--- config.mk ---
export PLATFORM = ihp-sg13g2
export DESIGN_NAME = lzd_arbiter
export DESIGN_NICKNAME = d
export VERILOG_FILES = /design/src/rtl/gng_lzd_pkg.sv /design/src/rtl/lzd_rsp_fifo.sv /design/src/rtl/lzd_arbiter.sv
export SDC_FILE = /design/constraint.sdc
export NUM_CORES = 1
export LEC_CHECK = 0
export BUFFER_PORTS_ARGS = -buffer_cell sg13g2_buf_4
export CAP_MARGIN = 15
export CORE_UTILIZATION = 55
export DETAILED_ROUTE_END_ITERATION = 10
export PLACE_DENSITY = 0.89
export SLEW_MARGIN = 30
export SYNTH_ARGS = -nofsm -noshare
export SYNTH_HDL_FRONTEND = slang
export SYNTH_SLANG_ARGS = --single-unit
--- constraint.sdc ---
create_clock -name clk -period 2.7 [get_ports clk]
set_input_delay 0.135 -clock clk [delete_from_list [all_inputs] [get_ports clk]]
set_output_delay 0.135 -clock clk [all_outputs]
set_load 0.05 [all_outputs]
--- src/rtl/gng_lzd_pkg.sv ---
// gng_lzd_pkg: shared widths and payload types for the normalisation-stage LZD scheduler
package gng_lzd_pkg;
    localparam int LZD_W = 61;
    localparam int LZD_LAT = 2;

    typedef struct packed {
        logic [5:0] pos;
        logic [6:0] cnt;
    } lzd_rsp_t;

    typedef struct packed {
        logic valid;
        logic id;
    } lzd_tag_t;
endpackage

--- src/rtl/lzd_rsp_fifo.sv ---
// lzd_rsp_fifo: first-word-fall-through response FIFO; the head reads as zero while empty
module lzd_rsp_fifo
    import gng_lzd_pkg::*;
#(
    parameter int DEPTH = 4
) (
    input  logic     clk,
    input  logic     rst,
    input  logic     push,
    input  lzd_rsp_t din,
    input  logic     pop,
    output logic     valid,
    output lzd_rsp_t dout
);
    localparam int PW = (DEPTH > 1) ? $clog2(DEPTH) : 1;
    localparam int CW = $clog2(DEPTH + 1);

    lzd_rsp_t      mem_q [DEPTH];
    lzd_rsp_t      mem_d [DEPTH];
    logic [PW-1:0] wr_q, wr_d, rd_q, rd_d;
    logic [CW-1:0] cnt_q, cnt_d;
    logic          do_pop;

    always_comb begin
        valid = cnt_q != '0;
        dout = valid ? mem_q[rd_q] : '0;
        do_pop = pop && valid;
        mem_d = mem_q;
        if (push) mem_d[wr_q] = din;
        wr_d = push ? ((wr_q == PW'(DEPTH - 1)) ? '0 : wr_q + 1'b1) : wr_q;
        rd_d = do_pop ? ((rd_q == PW'(DEPTH - 1)) ? '0 : rd_q + 1'b1) : rd_q;
        cnt_d = cnt_q + CW'(push) - CW'(do_pop);
    end

    always_ff @(posedge clk) begin
        if (!rst) begin
            wr_q <= '0;
            rd_q <= '0;
            cnt_q <= '0;
        end else begin
            wr_q <= wr_d;
            rd_q <= rd_d;
            cnt_q <= cnt_d;
        end
    end

    always_ff @(posedge clk) begin
        mem_q <= mem_d;
    end

    // Upstream credits must make a push into a full FIFO impossible
    assert property (@(posedge clk) disable iff (!rst) !(push && cnt_q == CW'(DEPTH)));
endmodule

--- src/rtl/lzd_arbiter.sv ---
// lzd_arbiter: round-robin, credit-gated sharing of one fixed-latency LZD between two requesters
module lzd_arbiter
    import gng_lzd_pkg::*;
#(
    parameter int W = LZD_W,
    parameter int LAT = LZD_LAT,
    parameter int DEPTH = LAT + 2
) (
    input  logic         clk,
    input  logic         rst,
    input  logic         req0_valid,
    input  logic [W-1:0] req0_data,
    output logic         req0_ready,
    input  logic         req1_valid,
    input  logic [W-1:0] req1_data,
    output logic         req1_ready,
    output logic [W-1:0] lzd_in,
    input  logic [5:0]   lzd_pos,
    input  logic [6:0]   lzd_cnt,
    output logic         rsp0_valid,
    output logic [5:0]   rsp0_pos,
    output logic [6:0]   rsp0_cnt,
    input  logic         rsp0_ready,
    output logic         rsp1_valid,
    output logic [5:0]   rsp1_pos,
    output logic [6:0]   rsp1_cnt,
    input  logic         rsp1_ready
);
    localparam int CW = $clog2(DEPTH + 1);

    logic [CW-1:0] credit0_q, credit0_d, credit1_q, credit1_d;
    logic          last_q, last_d;
    logic          issue_v_q, issue_v_d, issue_id_q, issue_id_d;
    logic [W-1:0]  lzd_in_q, lzd_in_d;
    lzd_tag_t      tag_q [LAT];
    lzd_tag_t      tag_d [LAT];
    logic          elig0, elig1, gnt0, gnt1, pop0, pop1, push0, push1;
    lzd_rsp_t      rsp_in, rsp0, rsp1;

    always_comb begin
        elig0 = rst && req0_valid && credit0_q != '0;
        elig1 = rst && req1_valid && credit1_q != '0;
        gnt0 = elig0 && (!elig1 || last_q);
        gnt1 = elig1 && (!elig0 || !last_q);
        pop0 = rsp0_valid && rsp0_ready;
        pop1 = rsp1_valid && rsp1_ready;
        credit0_d = credit0_q + CW'(pop0) - CW'(gnt0);
        credit1_d = credit1_q + CW'(pop1) - CW'(gnt1);
        last_d = (gnt0 || gnt1) ? gnt1 : last_q;
        issue_v_d = gnt0 || gnt1;
        issue_id_d = gnt1;
        lzd_in_d = gnt0 ? req0_data : (gnt1 ? req1_data : lzd_in_q);
        // The tag follows the operand from the cycle it sits on lzd_in
        tag_d[0] = {issue_v_q, issue_id_q};
        for (int i = 1; i < LAT; i++) tag_d[i] = tag_q[i-1];
        push0 = tag_q[LAT-1].valid && !tag_q[LAT-1].id;
        push1 = tag_q[LAT-1].valid && tag_q[LAT-1].id;
        rsp_in = {lzd_pos, lzd_cnt};
    end

    always_ff @(posedge clk) begin
        if (!rst) begin
            credit0_q <= CW'(DEPTH);
            credit1_q <= CW'(DEPTH);
            last_q <= 1'b1;
            issue_v_q <= 1'b0;
            issue_id_q <= 1'b0;
            lzd_in_q <= '0;
            tag_q <= '{default: '0};
        end else begin
            credit0_q <= credit0_d;
            credit1_q <= credit1_d;
            last_q <= last_d;
            issue_v_q <= issue_v_d;
            issue_id_q <= issue_id_d;
            lzd_in_q <= lzd_in_d;
            tag_q <= tag_d;
        end
    end

    lzd_rsp_fifo #(.DEPTH(DEPTH)) u_fifo0 (
        .clk(clk), .rst(rst), .push(push0), .din(rsp_in),
        .pop(rsp0_ready), .valid(rsp0_valid), .dout(rsp0)
    );

    lzd_rsp_fifo #(.DEPTH(DEPTH)) u_fifo1 (
        .clk(clk), .rst(rst), .push(push1), .din(rsp_in),
        .pop(rsp1_ready), .valid(rsp1_valid), .dout(rsp1)
    );

    assign req0_ready = gnt0;
    assign req1_ready = gnt1;
    assign lzd_in = lzd_in_q;
    assign rsp0_pos = rsp0.pos;
    assign rsp0_cnt = rsp0.cnt;
    assign rsp1_pos = rsp1.pos;
    assign rsp1_cnt = rsp1.cnt;
endmodule

# Yosys cells after proc, flatten, opt, wreduce, memory -nomap -nowiden

Cells that the tools add are included.
W data, S select, Z words.

Register bits: 192
Logic and storage cells: 102

Bitwise operators: 4
Reduce and logical (&&, ||, !) cells: 24
Magnitude comparators: 6
Equal/unequal tests: 4
Muxes and demuxes: 20
Add/sub/neg operators: 12

Operators by type and width:

| cell                  | count |
|---|---|
| $mux W61              | 2 |
| $bwmux W52            | 2 |
| $mux W13              | 8 |
| $bmux W13 S2          | 2 |
| $demux W13 S2         | 2 |
| $add A3 B1 Y3         | 4 |
| $ge A3 B3 Y1 const B  | 4 |
| $logic_and A1 B1 Y1   | 12 |
| $not A2 Y3            | 4 |
| $reduce_bool A3 Y1    | 4 |
| $sub A3 B1 Y3         | 4 |
| $add A2 B1 Y2 const B | 4 |
| $eq A2 B2 Y1 const B  | 4 |
| $mux W2               | 4 |
| $lt A3 B1 Y1 const B  | 2 |
| $logic_not A1 Y1      | 4 |
| $logic_or A1 B1 Y1    | 3 |
| $reduce_bool A2 Y1    | 1 |

# Longest topological paths before layout

Gate-level depths: netlist of run 1.

Depth in word-level cells: 7
Depth in mapped cells: 8
Depth with buffers taken out: 5

# By module

A second synthesis of run 1 with hierarchy kept.

Cell total of the unflattened synthesis: 719
Area, all modules: 16129.5 sq um

By module, submodules not included:

| module       | times used | cells each | area each (sq um) |
|---|---|---|---|
| lzd_rsp_fifo | 2          | 192        | 5074.9 |
| lzd_arbiter  | 1          | 335        | 5979.8 |

# Worst setup path after synthesis of run 1

Ideal clock, no wire load.

Path type: register to output
Start: register u_fifo0.rd_q[0]
End: output port rsp0_cnt[4]
Arrival: 1.075 ns
Required time: 2.565 ns
Cell stages (with the launch flop): 5
Path slack: 1.490 ns
Cell sequence: dfrbpq_1 buf_2 buf_2 mux4_1 nor2b_1

Cells in the longest elaborated chain, start to end: 5

RTL lines:

| element                                     | line               | RTL |
|---|---|---|
| start: declaration                          | lzd_rsp_fifo.sv:20 | `logic [PW-1:0] wr_q, wr_d, rd_q, rd_d;` |
| start signal: assignment                    | lzd_rsp_fifo.sv:42 | `rd_q <= rd_d;` |
| $not A2 Y3 (implied by the code)            | lzd_rsp_fifo.sv:26 | `dout = valid ? mem_q[rd_q] : '0;` |
| $bmux W13 S2                                | lzd_rsp_fifo.sv:26 |  |
| $mux W13 (implied by the code) (2 in a row) | lzd_rsp_fifo.sv:26 |  |
| $mux W13                                    | lzd_rsp_fifo.sv:26 |  |
| end: declaration                            | lzd_arbiter.sv:22  | `output logic [6:0] rsp0_cnt,` |

Every way passes these cells. The select of a mux whose other input is x is not followed.

# Worst setup path after layout of run 1

Start: register credit0_q[1]
End: register lzd_in_q[6] (netlist: lzd_in[6])

Cells in the longest elaborated chain, start to end: 6
Elaborated cells between the ends (all ways): 8
Classes of those cells: 1 x mux; 7 x reduce/logical

RTL lines:

| element                             | line              | RTL |
|---|---|---|
| start: declaration                  | lzd_arbiter.sv:31 | `logic [CW-1:0] credit0_q, credit0_d, credit1_q, credit1_d;` |
| start signal: assignment            | lzd_arbiter.sv:63 | `credit0_q <= CW'(DEPTH);` |
| start signal: assignment            | lzd_arbiter.sv:71 | `credit0_q <= credit0_d;` |
| $reduce_bool A3 Y1 *                | lzd_arbiter.sv:41 | `elig0 = rst && req0_valid && credit0_q != '0;` |
| $logic_and A1 B1 Y1 *               | lzd_arbiter.sv:41 |  |
| $logic_not A1 Y1                    | lzd_arbiter.sv:44 | `gnt1 = elig1 && (!elig0 \|\| !last_q);` |
| $logic_or A1 B1 Y1                  | lzd_arbiter.sv:44 |  |
| $logic_and A1 B1 Y1                 | lzd_arbiter.sv:44 |  |
| $reduce_bool A2 Y1 (no source line) | --                |  |
| end signal: assignment              | lzd_arbiter.sv:76 | `lzd_in_q <= lzd_in_d;` |
| end: declaration                    | lzd_arbiter.sv:34 | `logic [W-1:0] lzd_in_q, lzd_in_d;` |

Mark *: on every way between the ends. The rest lies on a longest branch, timed or not.
A chain may end at the register's enable or synchronous reset.

==> flow_summary.toml, run 1 <==
[run_status]
outcome = "complete, but fails checks"
violations = "max-fanout violations"

[timing]
clock_skew_ps = 9.48
worst_pin_slew_ps = 444
setup_violations = 0
timing.setup.tns_ps = 0
max_slew_margin = 0.823
fmax_ghz = 0.427
hold_viol = 0
rsz0062_at_grt = "false"
finalCritPeriodShare = 0.867
period_needed_ps = 2340
drv_fanout = 1
slew_viol_final = 0

[global_routing]
global_route.usage.metal4 = 0.00572
overflow = 0
grt_use_metal3 = 0.221
grt_pass1_wl_microns = 66000
grt_util_metal2 = 0.355
grt_max_degree = 17
gr-usage-all-layers = 0.142
grt_antenna_before_repair = 0
grt_pass1_vias = 8285
grt.busiest_layer = "Metal2"

[floorplanning]
die_w_microns = 205
nWellTaps = 0
fp.dieH_microns = 205
fp-row-count = 44
core_sq_um = 28200
initial_core_util = 0.564
io-pin-count = 232
die_area_sq_um = 42000

[finish]
n_antenna_cell = 0
syn_to_final_growth_pct = 51.5
post-route-util = 0.854
nFillCells = 780
drive_gt1_frac = 0.225
nets = 1450

[power_and_ir_drop]
p_switching_mw = 1.59
p_int_mw = 6.54
ir_worst_vdd_mv = 4.08
total_power_mw = 8.14
combPwrFrac = 0.144
seq_power_share = 0.532
power_density_nw_per_um2 = 338
p_leak_nw = 523
swShare = 0.196
clockPowerShare = 0.324

[synth]
ys_seq_area_frac = 0.592
syn_area_per_cell_sq_um = 22.3
synth_most_common_cell = "dfrbpq_1"
ys_top_cells_by_area = "dfrbpq_1, mux2_1, mux4_1"
syn_area_sq_um = 15900
yosysTopAreaCell = "dfrbpq_1"
synthTopCellsByCount = "dfrbpq_1, nand2_1, mux2_1, a22oi_1, buf_2"
ys_types = 33
synthCells = 713
yosys_register_bits = 192
ys_warn_count = 1
synth_ff_type = "dfrbpq_1"
synth_top_area_share = 0.592

[clock_network]
clkSinkCount = 192
cts_resized = 0
clock-root-buffer = "buf_8"
clock_latency_ps = 370
cts_tree = "done"
ctsLongestPathBuffers = 3
h-tree-depth = 5
numCtsBuffers = 49
clk_pin_slew_ps = 30

[drt]
drt-pass1-iter-count = 5
routedWlPerCell_microns = 34.4
viasPerCell = 5.99
dr_wl_metal3_microns = 20000
ant_nets = 0
drc = 0
dr_wl_metal4_microns = 2070
wl_metal2_microns = 22700
via_count = 7827
finalWirelength_microns = 44900
drt_iter0_markers = 578

[worst_setup_path]
r2r-start = "credit0_q[1]"
reg2reg_depth = 10
cp-start-kind = "register"
cp_cell_sequence = "or3_1 -> nand3_1 -> nor2b_2 -> buf_1 -> buf_1 -> buf_1 -> buf_1 -> a22oi_1 -> dlygate4sd3_1 -> nand2_1"
max_stage_delay_ps = 410
cp-end-kind = "register"
crit_required_ps = 2940
crit_arrival_ps = 2580
crit_top_cell = "buf_1"
slowest_stage = "dlygate4sd3_1"
path_class = "register to register"
cp_max_fo = 8
reg2reg_to = "lzd_in[6]"
r2r_setup_slack_ps = 360

[min_path]
hp-class = "input port to register"
hold-path-cell-count = 3
min_to = "lzd_in[30]"
hp-start = "req1_data[30]"

[flow_run]
maxCapViolCount = 0

[place]
numPortBuffers = 231
place_hpwl_microns = 26300
place.gp.congestion = 0.653
layer usage:
metal,part of all wire,up-vias
Metal3,0.45,374
Metal4,0.046,18
Metal2,0.50,3761
Metal1,-,3674
Metal5,0.0039,-
kinds of logic (layout without fill, tap and decap cells):
kind of cell | Yosys count | in the layout | synth area share
muxes | 135 | 135 | 0.187
DFF | 192 | 192 | 0.592
buffers and inverters | 68 | 471 | 0.0373
AOI/OAI and AO/OA | 74 | 74 | 0.0500
xor gates and xnor gates | 15 | 15 | 0.0137
other | 1 | 192 | 0.000457
and+or+nand+nor | 228 | 228 | 0.120
how the worst max path moves through the flow:
stage / to / from / slack, ps
global route: lzd_in[15] / credit0_q[0] / 220
CTS: lzd_in[6] / rst / 650
floorplan: rsp0_cnt[4] / u_fifo0.rd_q[0] / 1490
detailed placement: lzd_in[60] / rst / 1000
finish: lzd_in[6] / credit0_q[1] / 360
global placement: lzd_in[8] / rst / 1110
metrics by stage:
| stage | setup WS [ps] | area [sq um] | cells | hold WS [ps] |
|---|---|---|---|---|
| 2_1_floorplan | 1490 | 17300 | 904 | 245 |
| 3_3_place_gp | 1110 | 20500 | 1130 | 252 |
| 3_5_place_dp | 1000 | 20500 | 1130 | 253 |
| 4_1_cts | 645 | 24000 | 1304 | 0.241 |
| 5_1_grt | 219 | 24100 | 1307 | 3.00 |
| 6_report | 360 | 24100 | 1307 | 24.1 |
state kept, by name, indices dropped and copies added (netlist names):
signal / count
credit1_q: 3
last_q: 1
u_fifo1.mem_q: 52
u_fifo1.wr_q: 2
u_fifo0.wr_q: 2
tag_q: 2
u_fifo1.rd_q: 2
u_fifo0.mem_q: 52
issue_id_q: 1
u_fifo0.cnt_q: 3
u_fifo0.rd_q: 2
lzd_in: 61
credit0_q: 3
u_fifo1.cnt_q: 3
tag_d: 2
issue_v_q: 1
cell type report:
class | count | area [sq um] | area share
timing repair buffer | 412 | 5830 | 0.242
inverter | 10 | 54.4 | 0.00226
tie | 192 | 1390 | 0.0579
multi-input combinational | 452 | 5890 | 0.245
clock buffer | 49 | 1500 | 0.0625
sequential | 192 | 9410 | 0.391
critical path: cells and delay by family (launching register included):
kind / cells / cell delay [ps]
AOI/OAI and AO/OA: 1 / 110
buffers and inverters: 5 / 1180
DFF: 1 / 250
and+or+nand+nor: 4 / 680
power by group through the flow:
stage                     Clock [mW]  Sequential, mW  Combinational (mW)
after detailed placement           0            4.34               0.942
after global routing            2.76            4.35                1.22
after global placement             0            4.32               0.926
after CTS                       2.63            4.31                1.09
final                           2.64            4.33                1.17
after floorplan                    0            4.49               0.400
placed cells by master, fill, tap and decap left out, drive strengths merged:
master	instances
xnor2	10
nand2b	7
a22oi	61
and2	19
nor2	24
buf	333
nor3	6
dlygate4sd3	128
dfrbpq	192
tiehi	192
o21ai	5
a221oi	2
a21o	1
nand3b	5
mux4	26
inv	10
nand4	1
a21oi	5
or2	1
mux2	109
or3	5
nor4	2
nand3	6
nor2b	17
nand2	131
xor2	5
and3	4
repair_timing:
action                                  CTS  global route
hold buffers                            125             3
setup buffers                             0             0
endpoints found under the setup margin    0             0
hold endpoints to repair                156             2
(Power assumes the default switching activity.)
==> inputs of run 2 (changes only) <==
- ABC_AREA: default -> 1
- PLACE_DENSITY: 0.89 -> 0.88
==> flow_summary.toml, run 2 <==
[worst_setup_path]
path_class = "input port to register"
r2r-start = "credit1_q[1]"
cp_max_fo = 8
reg2reg_to = "lzd_in[2]"
r2r_setup_slack_ps = 680
cp-start-kind = "input port"
crit_required_ps = 2950
cp-end-kind = "register"
crit_arrival_ps = 2270
reg2reg_depth = 13

[clock_network]
ctsLongestPathBuffers = 3
clock_latency_ps = 370
cts_tree = "done"
clk_pin_slew_ps = 30
numCtsBuffers = 49
clkSinkCount = 192
h-tree-depth = 5
clock-root-buffer = "buf_8"

[power_and_ir_drop]
seq_power_share = 0.452
power_density_nw_per_um2 = 431
swShare = 0.290
ir_worst_vdd_mv = 22.4
p_leak_nw = 628
p_switching_mw = 3.01
combPwrFrac = 0.297
p_int_mw = 7.38
clockPowerShare = 0.251

[timing]
period_needed_ps = 2030
clock_skew_ps = 4.54
slew_viol_final = 0
rsz0062_at_grt = "false"
setup_violations = 0
finalCritPeriodShare = 0.750
timing.setup.tns_ps = 0
drv_fanout = 1
fmax_ghz = 0.494
hold_viol = 0
worst_pin_slew_ps = 679
max_slew_margin = 0.729

[min_path]
hp-start = "req0_data[14]"
hold-path-cell-count = 4
hp-class = "input port to register"
min_to = "lzd_in[14]"

[finish]
post-route-util = 0.785
largest_reg_flops = 61
drive_gt1_frac = 0.185
final_cell_mix = "buf_4, dfrbpq_1, tiehi"
final_common_cell = "buf_4"
n_antenna_cell = 0
nets = 1790
syn_to_final_growth_pct = 39.5
finalNonFillerCells = 1647

[run_status]
outcome = "complete, but fails checks"
violations = "max-fanout violations"

[global_routing]
overflow = 0
grt_pass1_vias = 9081
gr-usage-all-layers = 0.118
grt_pass1_wl_microns = 61500
grt_max_degree = 17
global_route.usage.metal4 = 0.00579
grt.busiest_layer = "Metal2"
grt_antenna_before_repair = 0
grt_use_metal3 = 0.189
grt_util_metal2 = 0.288

[drt]
ant_nets = 0
drt_iter0_markers = 529
via_count = 8855
drt-pass1-iter-count = 5
routedWlPerCell_microns = 24.6
finalWirelength_microns = 40400
viasPerCell = 5.38
drc = 0

[synth]
yosysTopAreaCell = "dfrbpq_1"
ys_warn_count = 1
syn_area_sq_um = 17300
syn_area_per_cell_sq_um = 15.4
yosys_register_bits = 192
synthCells = 1126
synthTopCellsByCount = "dfrbpq_1, o21ai_1, nand2b_1, inv_1, nand2_1"
synth_most_common_cell = "dfrbpq_1"
ys_types = 27
ys_seq_area_frac = 0.544
ys_top_cells_by_area = "dfrbpq_1, o21ai_1, nand2b_1"
synth_ff_type = "dfrbpq_1"
synth_top_area_share = 0.544

[floorplanning]
fp-row-count = 46
core_sq_um = 30700
initial_core_util = 0.563
die_area_sq_um = 45100
nWellTaps = 0
fp.dieH_microns = 212
io-pin-count = 232
die_w_microns = 212

[place]
place_inst = 1562
numPortBuffers = 231
place.gp.congestion = 0.627
place_hpwl_microns = 30700

[flow_run]
maxCapViolCount = 0
==> run 2: cell type report <==
class | instances | area (sq um)
inverters | 137 | 775
fillers | 1222 | 6600
flip-flops and latches | 192 | 9410
tie cells | 192 | 1390
repair buffers | 355 | 4590
multi-input cells | 722 | 6450
clock buffers | 49 | 1500
==> run 2: cell families (layout without fill, tap and decap cells) <==
logic type,after synthesis,after routing,synth area share
flops,192,192,0.544
other cells,1,192,0.000420
compound gates,255,255,0.137
buf+inv,211,541,0.0824
xor+xnor,10,10,0.00839
simple gates,457,457,0.227
==> run 2: worst max path at each step <==
stage                     slack [ps]              from  depth (start not counted)            to
final                            670               rst                         15     lzd_in[2]
after global routing             430      credit1_q[1]                         13    lzd_in[18]
after CTS                        700      credit1_q[1]                         13    lzd_in[18]
after detailed placement        1030      credit1_q[1]                         12     lzd_in[4]
after global placement          1130               rst                         13     lzd_in[4]
after floorplan                 1560  u_fifo1.cnt_q[1]                          9  credit1_q[2]
==> run 2: power by group through the flow <==
stage / sequential, mW / combinational [mW] / clock (mW)
finish: 4.70 / 3.08 / 2.61
global route: 4.74 / 3.31 / 2.75
CTS: 4.70 / 3.08 / 2.64
detailed placement: 4.73 / 3.01 / 0
global placement: 4.70 / 2.95 / 0
floorplan: 5.02 / 1.60 / 0
==> run 2: metrics by stage <==
step	hold slack [ps]	worst slack, ps	total power, mW	area, sq um
6_report	18.4	674	10.4	24100
5_1_grt	2.48	427	10.8	24100
3_5_place_dp	247	1030	7.74	22000
3_3_place_gp	243	1130	7.66	22000
4_1_cts	0.158	695	10.4	24100
2_1_floorplan	234	1560	6.63	18700
==> run 2: critical path, stage by stage <==
cell and delay [ps]:
dlygate4sd3_1 360, buf_4 120, nand2_2 50, inv_2 30, nand3_1 140, nand2_2 130, buf_1 140, buf_1 130
buf_1 140, buf_1 140, buf_1 200, nand2b_1 90, nand3_1 50, dlygate4sd3_1 370, o21ai_1 40
==> run 2: routing by layer <==
layer	vias up	wire (microns)
Metal5	-	9
Metal4	2	1870
Metal3	277	18400
Metal2	3959	20200
Metal1	4617	-
==> run 2: timing repair <==
item | CTS | global route
resized for setup | 0 | 0
hold buffers | 32 | 4
setup buffers | 0 | 0
endpoints found under the hold margin | 44 | 3
setup endpoints to repair | 0 | 0
